This design was run with a modified .lib file in place of the original IHP SG13G2 PDK's. Gate delays, capacitances and power were changed (see the excerpt below), so these are not the results of the original IHP SG13G2. The PDK's .lef, .gds and wire RC files are unchanged.

## config.mk

```make
export PLATFORM = ihp-sg13g2
export DESIGN_NAME = piero
export DESIGN_NICKNAME = d
export VERILOG_FILES = /design/src/rtl/piero.sv
export SDC_FILE = /design/constraint.sdc
export NUM_CORES = 1
export LEC_CHECK = 0
export BUFFER_PORTS_ARGS = -buffer_cell sg13g2_buf_2
export CELL_PAD_IN_SITES_DETAIL_PLACEMENT = 0
export CELL_PAD_IN_SITES_GLOBAL_PLACEMENT = 1
export CORE_AREA = 18 18 81 84
export DETAILED_ROUTE_END_ITERATION = 8
export DIE_AREA = 0 0 99 102
export GPL_ROUTABILITY_DRIVEN = 1
export LIB_FILES = /design/modified/sg13g2_stdcell_typ_1p20V_25C.lib
export PLACE_DENSITY_LB_ADDON = 0.2
export SETUP_SLACK_MARGIN = 0.05
export SLEW_MARGIN = 25
export SYNTH_ARGS = -nofsm -noshare
export SYNTH_HDL_FRONTEND = slang
export SYNTH_SLANG_ARGS = --single-unit
```

## constraint.sdc

```tcl
create_clock -name clk -period 0.8 [get_ports clk]
set_input_delay 0.08 -clock clk [delete_from_list [all_inputs] [get_ports clk]]
set_output_delay 0.08 -clock clk [all_outputs]
set_load 0.02 [all_outputs]
```

## src/rtl/piero.sv

```systemverilog
// piero: dual-channel priority encoder and BCD-to-decimal decoder with registered outputs
module piero (
  input  logic       clk,
  input  logic       rst_n,
  input  logic [3:0] A,
  input  logic [3:0] B,
  output logic [1:0] YA,
  output logic       EA,
  output logic [9:0] YB,
  output logic       EB
);
  logic [1:0] ya_d;
  logic       ea_d;
  logic [9:0] yb_d;
  logic       eb_d;
  always_comb begin
    ya_d = A[3] ? 2'd3 : A[2] ? 2'd2 : A[1] ? 2'd1 : 2'd0;
    ea_d = ~|A;
    eb_d = B > 4'd9;
    yb_d = eb_d ? 10'd0 : 10'd1 << B;
  end
  always_ff @(posedge clk or negedge rst_n)
    if (!rst_n) begin
      YA <= 2'd0;
      EA <= 1'b0;
      YB <= 10'd0;
      EB <= 1'b0;
    end else begin
      YA <= ya_d;
      EA <= ea_d;
      YB <= yb_d;
      EB <= eb_d;
    end
endmodule

```

## ihp-sg13g2_excerpts/config.mk

```make
# Excerpt of ihp-sg13g2/config.mk
# A value set with ?= is a default, which the design's own settings replace.
export DONT_USE_CELLS += \
sg13g2_lgcp_1 \
sg13g2_sighold \
sg13g2_slgcp_1 \
sg13g2_dfrbp_2
export MIN_ROUTING_LAYER    ?= Metal2
export MAX_ROUTING_LAYER    ?= Metal5
```

## ihp-sg13g2_excerpts/tech.lef

```lef
# Excerpt of ihp-sg13g2/lef/sg13g2_tech.lef
LAYER Metal2
  TYPE ROUTING ;
  DIRECTION VERTICAL ;
  PITCH 0.48 ;
  WIDTH 0.20 ;
END Metal2
LAYER Metal3
  TYPE ROUTING ;
  DIRECTION HORIZONTAL ;
  PITCH 0.42 ;
  WIDTH 0.20 ;
END Metal3
LAYER Metal4
  TYPE ROUTING ;
  DIRECTION VERTICAL ;
  PITCH 0.48 ;
  WIDTH 0.20 ;
END Metal4
LAYER Metal5
  TYPE ROUTING ;
  DIRECTION HORIZONTAL ;
  PITCH 0.42 ;
  WIDTH 0.20 ;
END Metal5
# Excerpt of ihp-sg13g2/lef/sg13g2_stdcell.lef
SITE CoreSite
  CLASS CORE ;
  SIZE 0.48 BY 3.78 ;
END CoreSite
```

## ihp-sg13g2_excerpts/setRC.tcl

```tcl
# Excerpt of ihp-sg13g2/setRC.tcl
# kohm/um and pF/um, for estimates until the routed wires are extracted.
set_layer_rc -layer Metal2 -resistance 2.53519E-03 -capacitance 1.69121E-04
set_layer_rc -layer Metal3 -resistance 1.54329E-03 -capacitance 1.82832E-04
set_layer_rc -layer Metal4 -resistance 6.31424E-04 -capacitance 1.66454E-04
set_layer_rc -layer Metal5 -resistance 6.84051E-04 -capacitance 8.57431E-05
set_wire_rc -signal -resistance 2.07259E-03 -capacitance 1.73072E-04
set_wire_rc -clock -resistance 2.48603E-03 -capacitance 1.44812E-04
```

## ihp-sg13g2_excerpts/modified/cells.lib

```liberty
/* Modified .lib (not the original IHP SG13G2 values) */
/* An excerpt, not the whole library; the values are the modified ones that the flow read. It holds,
   for a selection of cell families, the type with the most instances after synthesis of run 1. It
   also covers part of the worst setup path after synthesis of run 1. Some of that path's arcs have
   their delay table, with only the index points near the path's slews and loads. Where several
   tables fit an arc's edges, the slowest sets its delay; tables that set no delay on this path are
   left out. Further tables are examples, with their first few index points only. Everything else is
   left out. */
/* /design/modified/sg13g2_stdcell_typ_1p20V_25C.lib (modified) */
library (sg13g2_stdcell_typ_1p20V_25C) {
  delay_model : table_lookup;
  capacitive_load_unit (1,pf);
  leakage_power_unit : "1pW";
  time_unit : "1ns";
  voltage_unit : "1V";
  input_threshold_pct_fall : 50;
  input_threshold_pct_rise : 50;
  nom_voltage : 1.2;
  output_threshold_pct_fall : 50;
  output_threshold_pct_rise : 50;
  slew_lower_threshold_pct_fall : 20;
  slew_lower_threshold_pct_rise : 20;
  slew_upper_threshold_pct_fall : 80;
  slew_upper_threshold_pct_rise : 80;
  power_lut_template (POWER_7x7ds1) {
    variable_1 : input_transition_time;
    variable_2 : total_output_net_capacitance;
  }
  lu_table_template (TIMING_DELAY_7x7ds1) {
    variable_1 : input_net_transition;
    variable_2 : total_output_net_capacitance;
  }
  power_lut_template (passive_POWER_7x1ds1) {
    variable_1 : input_transition_time;
  }
  cell (sg13g2_a21o_1) {
    area : 12.7008;
    cell_leakage_power : 360.915;
    pin (X) {
      direction : "output";
      function : "((A1*A2)+B1)";
      timing () {
        related_pin : "A2";
        timing_sense : positive_unate;
        timing_type : combinational;
        when : "!B1";
        cell_fall (TIMING_DELAY_7x7ds1) {
          index_1 ("0.0186, 0.0966");
          index_2 ("0.001, 0.0234");
          values ( \
            "0.135747, 0.222795", \
            "0.177935, 0.265872" \
          );
        }
      }
    }
    pin (A1) {
      direction : "input";
      capacitance : 0.00233712;
      rise_capacitance : 0.00233058;
      fall_capacitance : 0.00234366;
    }
    pin (A2) {
      direction : "input";
      capacitance : 0.00241431;
      rise_capacitance : 0.0024522;
      fall_capacitance : 0.00237642;
    }
    pin (B1) {
      direction : "input";
      capacitance : 0.0022632;
      rise_capacitance : 0.00231853;
      fall_capacitance : 0.00220789;
    }
  }
  cell (sg13g2_dfrbpq_1) {
    area : 48.9888;
    cell_leakage_power : 704.512;
    pin (Q) {
      direction : "output";
      function : "IQ";
      timing () {
        related_pin : "CLK";
        timing_sense : non_unate;
        timing_type : rising_edge;
        cell_rise (TIMING_DELAY_7x7ds1) {
          index_1 ("0.0186, 0.0966, 0.174");
          index_2 ("0.001, 0.0234");
          values ( \
            "0.200079, 0.283592", \
            "0.24817, 0.332419", \
            "0.281027, 0.36512" \
          );
        }
      }
    }
    pin (CLK) {
      direction : "input";
      capacitance : 0.00232653;
      rise_capacitance : 0.00249425;
      fall_capacitance : 0.00213085;
      internal_power () {
        rise_power (passive_POWER_7x1ds1) {
          index_1 ("0.0186, 0.0966");
          values ( \
            "0.00905838, 0.00874161" \
          );
        }
      }
    }
    pin (D) {
      direction : "input";
      capacitance : 0.00119248;
      rise_capacitance : 0.00118401;
      fall_capacitance : 0.00120096;
    }
    pin (RESET_B) {
      direction : "input";
      capacitance : 0.00427279;
      rise_capacitance : 0.00428114;
      fall_capacitance : 0.00426584;
    }
    ff (IQ,IQN) {
      clear : "RESET_B'";
      clocked_on : "CLK";
      next_state : "D";
    }
  }
  cell (sg13g2_inv_1) {
    area : 5.4432;
    cell_leakage_power : 133.567;
    pin (Y) {
      direction : "output";
      function : "!(A)";
      timing () {
        related_pin : "A";
        timing_sense : negative_unate;
        timing_type : combinational;
        cell_fall (TIMING_DELAY_7x7ds1) {
          index_1 ("0.0186, 0.0966");
          index_2 ("0.001, 0.0234");
          values ( \
            "0.0260478, 0.0945141", \
            "0.0519863, 0.154384" \
          );
        }
      }
    }
    pin (A) {
      direction : "input";
      capacitance : 0.00295347;
      rise_capacitance : 0.00300678;
      fall_capacitance : 0.00290018;
    }
  }
  cell (sg13g2_nand2b_2) {
    area : 14.5152;
    cell_leakage_power : 584.283;
    pin (Y) {
      direction : "output";
      function : "!(!A_N*B)";
      timing () {
        related_pin : "A_N";
        timing_sense : positive_unate;
        timing_type : combinational;
        cell_rise (TIMING_DELAY_7x7ds1) {
          index_1 ("0.0186, 0.0966");
          index_2 ("0.001, 0.0468, 0.078");
          values ( \
            "0.0570363, 0.114433, 0.151006", \
            "0.0901438, 0.148068, 0.18466" \
          );
        }
      }
      internal_power () {
        related_pin : "B";
        rise_power (POWER_7x7ds1) {
          index_1 ("0.0186, 0.0966, 0.174");
          index_2 ("0.001, 0.0468");
          values ( \
            "0.00197476, 0.00266044", \
            "0.00188293, 0.00236125", \
            "0.00212117, 0.0022395" \
          );
        }
      }
    }
    pin (A_N) {
      direction : "input";
      capacitance : 0.00193572;
      rise_capacitance : 0.00196424;
      fall_capacitance : 0.00190721;
    }
    pin (B) {
      direction : "input";
      capacitance : 0.00494178;
      rise_capacitance : 0.00502337;
      fall_capacitance : 0.00486019;
    }
  }
  cell (sg13g2_nor2_1) {
    area : 7.2576;
    cell_leakage_power : 109.459;
    pin (Y) {
      direction : "output";
      function : "!(A+B)";
      timing () {
        related_pin : "A";
        timing_sense : negative_unate;
        timing_type : combinational;
        cell_rise (TIMING_DELAY_7x7ds1) {
          index_1 ("0.0186, 0.0966");
          index_2 ("0.001, 0.0234");
          values ( \
            "0.0335583, 0.138334", \
            "0.0524885, 0.163232" \
          );
        }
      }
      internal_power () {
        related_pin : "B";
        rise_power (POWER_7x7ds1) {
          index_1 ("0.0186, 0.0966, 0.174");
          index_2 ("0.001, 0.0234, 0.039");
          values ( \
            "0.0019538, 0.00231924, 0.00232143", \
            "0.00188083, 0.00209769, 0.00212875", \
            "0.00201561, 0.00207834, 0.00209499" \
          );
        }
      }
    }
    pin (A) {
      direction : "input";
      capacitance : 0.00349678;
      rise_capacitance : 0.00346401;
      fall_capacitance : 0.00352956;
    }
    pin (B) {
      direction : "input";
      capacitance : 0.00335692;
      rise_capacitance : 0.00344169;
      fall_capacitance : 0.00327214;
    }
  }
  cell (sg13g2_o21ai_1) {
    area : 9.072;
    cell_leakage_power : 233.018;
    pin (Y) {
      direction : "output";
      function : "!((A1+A2)*B1)";
      timing () {
        related_pin : "A1";
        timing_sense : negative_unate;
        timing_type : combinational;
        cell_rise (TIMING_DELAY_7x7ds1) {
          index_1 ("0.0186, 0.0966");
          index_2 ("0.001, 0.0234");
          values ( \
            "0.05481, 0.183374", \
            "0.0781856, 0.209946" \
          );
        }
      }
    }
    pin (A1) {
      direction : "input";
      capacitance : 0.00411329;
      rise_capacitance : 0.0042263;
      fall_capacitance : 0.00400028;
    }
    pin (A2) {
      direction : "input";
      capacitance : 0.00407553;
      rise_capacitance : 0.0043036;
      fall_capacitance : 0.00384747;
    }
    pin (B1) {
      direction : "input";
      capacitance : 0.00391575;
      rise_capacitance : 0.00402554;
      fall_capacitance : 0.00380596;
    }
  }
  cell (sg13g2_or2_1) {
    area : 9.072;
    cell_leakage_power : 265.407;
    pin (X) {
      direction : "output";
      function : "(A+B)";
      timing () {
        related_pin : "A";
        timing_sense : positive_unate;
        timing_type : combinational;
        cell_rise (TIMING_DELAY_7x7ds1) {
          index_1 ("0.0186, 0.0966, 0.174");
          index_2 ("0.001, 0.0234, 0.039");
          values ( \
            "0.0501664, 0.108883, 0.147539", \
            "0.0832421, 0.142425, 0.181127", \
            "0.104572, 0.164529, 0.203195" \
          );
        }
      }
    }
    pin (A) {
      direction : "input";
      capacitance : 0.00283906;
      rise_capacitance : 0.00282819;
      fall_capacitance : 0.00284992;
    }
    pin (B) {
      direction : "input";
      capacitance : 0.00264169;
      rise_capacitance : 0.0027013;
      fall_capacitance : 0.00258206;
    }
  }
}
```

Results with the modified .lib:
The excerpt's cells in the synthesized netlist of run 1
{ "synth_cells_by_type": {"columns": ["cell", "n", "total_area_um2"], "rows": [
  ["dfrbpq_1", 14, 685.8],
  ["nor2_1", 4, 29.0],
  ["nand2b_2", 2, 29.0],
  ["inv_1", 2, 10.9],
  ["a21o_1", 1, 12.7],
  ["o21ai_1", 1, 9.1],
  ["or2_1", 1, 9.1],
  ["types not in the excerpt (5)", 10, 112.5],
  ["all cells", 35, 898.1]
]} }

Worst setup path after synthesis of run 1, arc by arc
No wires, ideal clock.
{ "synth_launch": {"kind": "input-to-reg", "port_arrival_ns": 0.0800} }
{ "synth_path_arcs": {"columns": ["cell", "pins", "edges", "input_slew_ns", "output_load_pF", "cell_delay_ns"], "rows": [
  ["inv_1", "A -> Y", "rise -> fall", 0.0000, 0.0024, 0.0236],
  ["a21o_1", "A2 -> X", "fall -> fall", 0.0142, 0.0012, 0.1342]
]} }
{ "synth_capture": {"t_arrival_ns": 0.2377, "required_time_ns": 0.6446, "path_slack_ns": 0.4069} }

Results with the modified .lib:
==> results of run 1 <==
-- stage by stage --
step,setup WS [ns],utilization,instances,hold WS (ns),area [um2]
floorplan,0.407,-,35,0.140,898
global placement,0.281,0.278,59,0.197,1120
detailed placement,0.297,0.278,59,0.197,1120
CTS,0.243,0.285,62,0.0432,1140
global route,0.212,0.285,62,0.0292,1140
finish,0.264,0.285,62,0.0517,1140
-- cells by family (layout without fill, tap and decap cells) --
| kind of cell | after synthesis | after routing | share of synthesized area |
|---|---|---|---|
| and+or+nand+nor | 17 | 17 | 0.200 |
| buffers and inverters | 2 | 29 | 0.0121 |
| DFF | 14 | 14 | 0.764 |
| AOI/OAI and AO/OA | 2 | 2 | 0.0242 |
-- worst paths after layout --
path                       start     to  slack, ns  depth (start not counted)
max in group asynchronous  rst_n  YB[8]       0.47                          2
max                        YB[4]  YB[4]       0.26                          1
min in group asynchronous  rst_n     EB       0.18                          1
min                         A[0]     EA       0.05                          2
-- per-layer routing --
metal / part of all wire / up-vias
Metal1: - / 182
Metal2: 0.58 / 131
Metal3: 0.42 / 0
Metal5: 0 / -
Metal4: 0 / 0
-- power by group --
part / total (uW) / internal [uW] / switching, uW
sequential: 791 / 788 / 3.66
clock: 167 / 54.0 / 113
combinational: 76.5 / 26.6 / 49.9
-- cells in the mapped netlist, drive strengths merged --
| cell | count | area share |
|---|---|---|
| a21o | 1 | 0.014 |
| dfrbpq | 14 | 0.76 |
| inv | 2 | 0.012 |
| nand2 | 1 | 0.0081 |
| nand2b | 4 | 0.053 |
| nor2 | 4 | 0.032 |
| nor3 | 6 | 0.085 |
| nor4 | 1 | 0.012 |
| o21ai | 1 | 0.010 |
| or2 | 1 | 0.010 |
-- cells in the final DEF, fill, tap and decap left out --
cell type / netlist / routed
a21o_1: 1 / 1
nand2b_2: 2 / 2
nor3_2: 3 / 3
nor3_1: 3 / 3
nor4_1: 1 / 1
or2_1: 1 / 1
nand2b_1: 2 / 2
inv_1: 2 / 2
nor2_1: 4 / 4
dfrbpq_1: 14 / 14
nand2_1: 1 / 1
o21ai_1: 1 / 1
buf_2: 0 / 27
-- sequential cells by signal, summed over array words and instances, names as in the netlist --
register  count
YA            2
EA            1
YB           10
EB            1
-- layout make-up --
class                      count  area (um2)  share of cell area
clock buffer                   3        27.2              0.0238
timing repair buffer          24         218               0.190
inverter                       2        10.9             0.00952
sequential                    14         686               0.600
multi-input combinational     19         201               0.176
==> results.md, run 1 <==
- Outcome: finished clean
- Final Hold Viols: 0
- Gate count of the mapped netlist: 35
- Initial drt markers: 16
- Critical-path cell list: buf_2
- CTS tree: built
- Fin. max-slew vios: 0
- Routability cong.: 0.472
- Fillers: 278
- Leakage: 0.403 uW
- CP Buf/Inv Count: 1
- Final critical-path required period: 0.536 ns
- Clock sinks: 14
- Seq cells post-synth: 14
- Metal2 wire length: 917 um
- Initial antenna violation count: 0
- CP Max Fanout: 1
- Total track usage: 0.0241
- Max-cap viol count: 0
- Tap Count: 0
- Slowest cell on the critical path: dfrbpq_1
- Routed vias: 313
- Area delta synth->final: 27.3%
- First-pass GRT wire length: 2460 um
- Initial Util: 0.224
- Largest net degree at the start of global routing: 9
- Final WL: 1590 um
- Via-to-Cell Ratio: 5.05
- Sequential-to-total area share from yosys stat: 0.764
- Diode count: 0
- Number of placement rows: 17
- Netlist cell types: 12
- Core Area: 4010 um2
- Die area: 10,100 um2
- DRT Pass-1 Iters: 2
- Cts bufs inserted: 3
- Worst setup SP type: flip-flop
- Fmax: 1870 MHz
- Die Y: 102 um
- Cell Area, Synth: 898 um2
- CP Capture Type: primary output
- Vias in the first global route: 353
- Share of layout cells above drive strength 1: 0.516
- WP data arrival: 0.46 ns
- Final worst-path cycle share: 0.670
- CTS root buffer: buf_2
- Grt Metal4 use: 0
- # IOs: 24
- Slowest stage delay, CP: 0.24 ns
- DIE WIDTH: 99 um
- Clock slew at reported path FFs: 0.05 ns
- Metal3 wire len: 671 um
- Synth Net Count: 45
- GRT Metal3 Usage: 0.0360
- Max-fanout violation count: 0
- Slew margin rel.: 0.955
- DRC Markers: 0
- CTS Hold Bufs: 0
- Synth Warn #: 1
- Global routing's busiest layer: Metal2
- Synthesized area per cell: 25.7 um2
- GR Util Metal2: 0.0630
- Final setup TNS: 0 ns
- Critical path type: flip-flop to primary output
- Required time of the critical path: 0.72 ns
- RSZ-0062 raised after global routing: no
- DR WL Metal4: 0 um
- Nets: 74
- Total chip power: 1030 uW
- Measured slew at the worst slew-check pin: 0.113 ns
- CP delay by family, top: flip-flops
- Final Setup Violations: 0
- Pwr dens: 905 nW/um2
- Hold WC Path Type: input pin to flip-flop
- Post-CTS setup buffers: 0
- GRT overflow: 0
- Clk buf depth: 2
- Port buffer count: 23
- Final ANT Viol Nets: 0
- Post-CTS sizing: 0
- VDD IR-drop max: 3.68 mV
- H-tree Lvls: 1
- Detailed-route wire length per cell: 25.6 um
Note: power is estimated with default switching activity, not from simulation.
==> run 2, diff against run 1 <==
- ABC_AREA: not set -> 1
Results with the modified .lib:
==> run 2 against run 1 <==
  * Total power rose by 0.35%
  * Routed wire length fell by 1.3%
  * Combinational power rose by 7.1%
  * First-iteration DRC count down 50%
  * Sequential cell count is the same
  * Die area is the same
  * Critical path type unchanged
  * Critical endpoint is now YB[7]
  * Largest power group unchanged
==> results.md, run 2 <==
- Outcome: finished clean
- VDD IR-drop max: 2.49 mV
- Routed vias: 331
- Largest net degree at the start of global routing: 9
- Final ANT Viol Nets: 0
- Die area: 10,100 um2
- Top cells by area, synth: dfrbpq_1 73%, nor2_1 10%, nand2b_2 4.6%
- Clock slew at reported path FFs: 0.05 ns
- CTS Hold Bufs: 0
- Area delta synth->final: 25.9%
- Clock sinks: 14
- Core Area: 4010 um2
- Worst setup SP type: flip-flop
- DRC Markers: 0
- Final critical-path required period: 0.531 ns
- Port buffer count: 23
- CTS root buffer: buf_2
- Final Setup Violations: 0
- Initial Util: 0.236
- CTS tree: built
- Total chip power: 1040 uW
- Number of placement rows: 17
- Commonest cells after routing, fill and taps aside: 27 x buf_2, 14 x dfrbpq_1, 13 x nor2_1
- Hold endpoint: YA[0]
- Clk buf depth: 2
- Most common cell in the netlist: dfrbpq_1
- Hold Startpoint: A[1]
- Synth Net Count: 53
- Max-cap viol count: 0
- Slowest cell on the critical path: dfrbpq_1
- Final Hold Viols: 0
- WP data arrival: 0.45 ns
- Critical-path cell list: buf_2
- Detail Placement HPWL: 1310 um
- Slew margin rel.: 0.969
- Post-CTS sizing: 0
- Nets: 82
- Via-to-Cell Ratio: 4.73
- Sequential-to-total area share from yosys stat: 0.726
- Cell Area, Synth: 945 um2
- Critical path type: flip-flop to primary output
- Reg with most FFs: YB
- Synthesized area per cell: 22.0 um2
- WHS Path Cells: 3
- CP Capture Type: primary output
- Hold WC Path Type: input pin to flip-flop
- Cts bufs inserted: 3
- Max-fanout violation count: 0
- CP Max Fanout: 1
- RSZ-0062 raised after global routing: no
- Detailed-route wire length per cell: 22.4 um
- Final WL: 1570 um
- Max reg flops: 10
- Synth Warn #: 1
- CP delay by family, top: flip-flops
- Leading area contributor after synthesis: dfrbpq_1
- Final worst-path cycle share: 0.664
- H-tree Lvls: 1
- Commonest cells post-synth: 14 x dfrbpq_1, 13 x nor2_1, 4 x nand2_1, 3 x nand2b_2
- Final setup TNS: 0 ns
- Netlist cell types: 10
- Fmax: 1880 MHz
- Slowest stage delay, CP: 0.24 ns
- Post-CTS setup buffers: 0
- Die Y: 102 um
- Routability cong.: 0.475
- Initial antenna violation count: 0
- Measured slew at the worst slew-check pin: 0.0776 ns
- Share of layout cells above drive strength 1: 0.514
- CP Buf/Inv Count: 1
- Pwr dens: 873 nW/um2
- Top-area cell type share of the netlist area: 0.726
- Seq cells post-synth: 14
- Diode count: 0
- First-pass GRT wire length: 2340 um
- Tap Count: 0
- Fin. max-slew vios: 0
- Leakage: 0.396 uW
- Ys flop type: dfrbpq_1
- DIE WIDTH: 99 um
- Top flop regs: YB: 10 flops, YA: 2 flops
- Total track usage: 0.0235
- Most common cell after layout, fill and taps aside: buf_2
- Vias in the first global route: 363
- Initial drt markers: 8
- GRT overflow: 0
- Gate count of the mapped netlist: 43
- Required time of the critical path: 0.72 ns
- # IOs: 24
- DRT Pass-1 Iters: 4
==> run 2: cell type report <==
class	instances	area, um2
flip-flops and latches	14	686
inverters	5	52.6
repair buffers	24	218
multi-input cells	24	207
fillers	284	2820
clock buffers	3	27.2
==> run 2: through the flow <==
step / util / hold WS [ns] / instances / setup WS [ns] / cell area (um2)
floorplan: - / 0.168 / 43 / 0.449 / 945
detailed placement: 0.290 / 0.238 / 67 / 0.322 / 1160
finish: 0.297 / 0.0929 / 70 / 0.269 / 1190
CTS: 0.297 / 0.0872 / 70 / 0.252 / 1190
global route: 0.297 / 0.0869 / 70 / 0.228 / 1190
global placement: 0.290 / 0.239 / 67 / 0.329 / 1160
==> run 2: logic make-up (layout without fill, tap and decap cells) <==
logic type / count (synthesis) / after routing / share of synthesized area
buffers and inverters: 5 / 32 / 0.0557
DFF: 14 / 14 / 0.726
and+or+nand+nor: 24 / 24 / 0.219
==> run 2: how the worst max path moves through the flow <==
stage / startpoint / to / slack, ns / cells after the start
2_1_floorplan: B[1] / YB[0] / 0.45 / 2
3_3_place_gp: rst_n / YB[6] / 0.33 / 2
3_5_place_dp: rst_n / YB[6] / 0.32 / 2
4_1_cts: YB[7] / YB[7] / 0.25 / 1
5_1_grt: YB[7] / YB[7] / 0.23 / 1
6_report: YB[7] / YB[7] / 0.27 / 1
==> run 2: layer usage <==
layer | GRT usage | wire length (um) | part of all wire
Metal2 | 0.0658 | 945 | 0.60
Metal5 | 0 | 0 | 0
Metal4 | 0 | 11 | 0.0070
Metal3 | 0.0316 | 610 | 0.39
==> run 2: report_power, final <==
| part | switching [uW] | internal (uW) |
|---|---|---|
| sequential | 3.60 | 788 |
| combinational | 52.1 | 29.8 |
| clock | 111 | 54.0 |
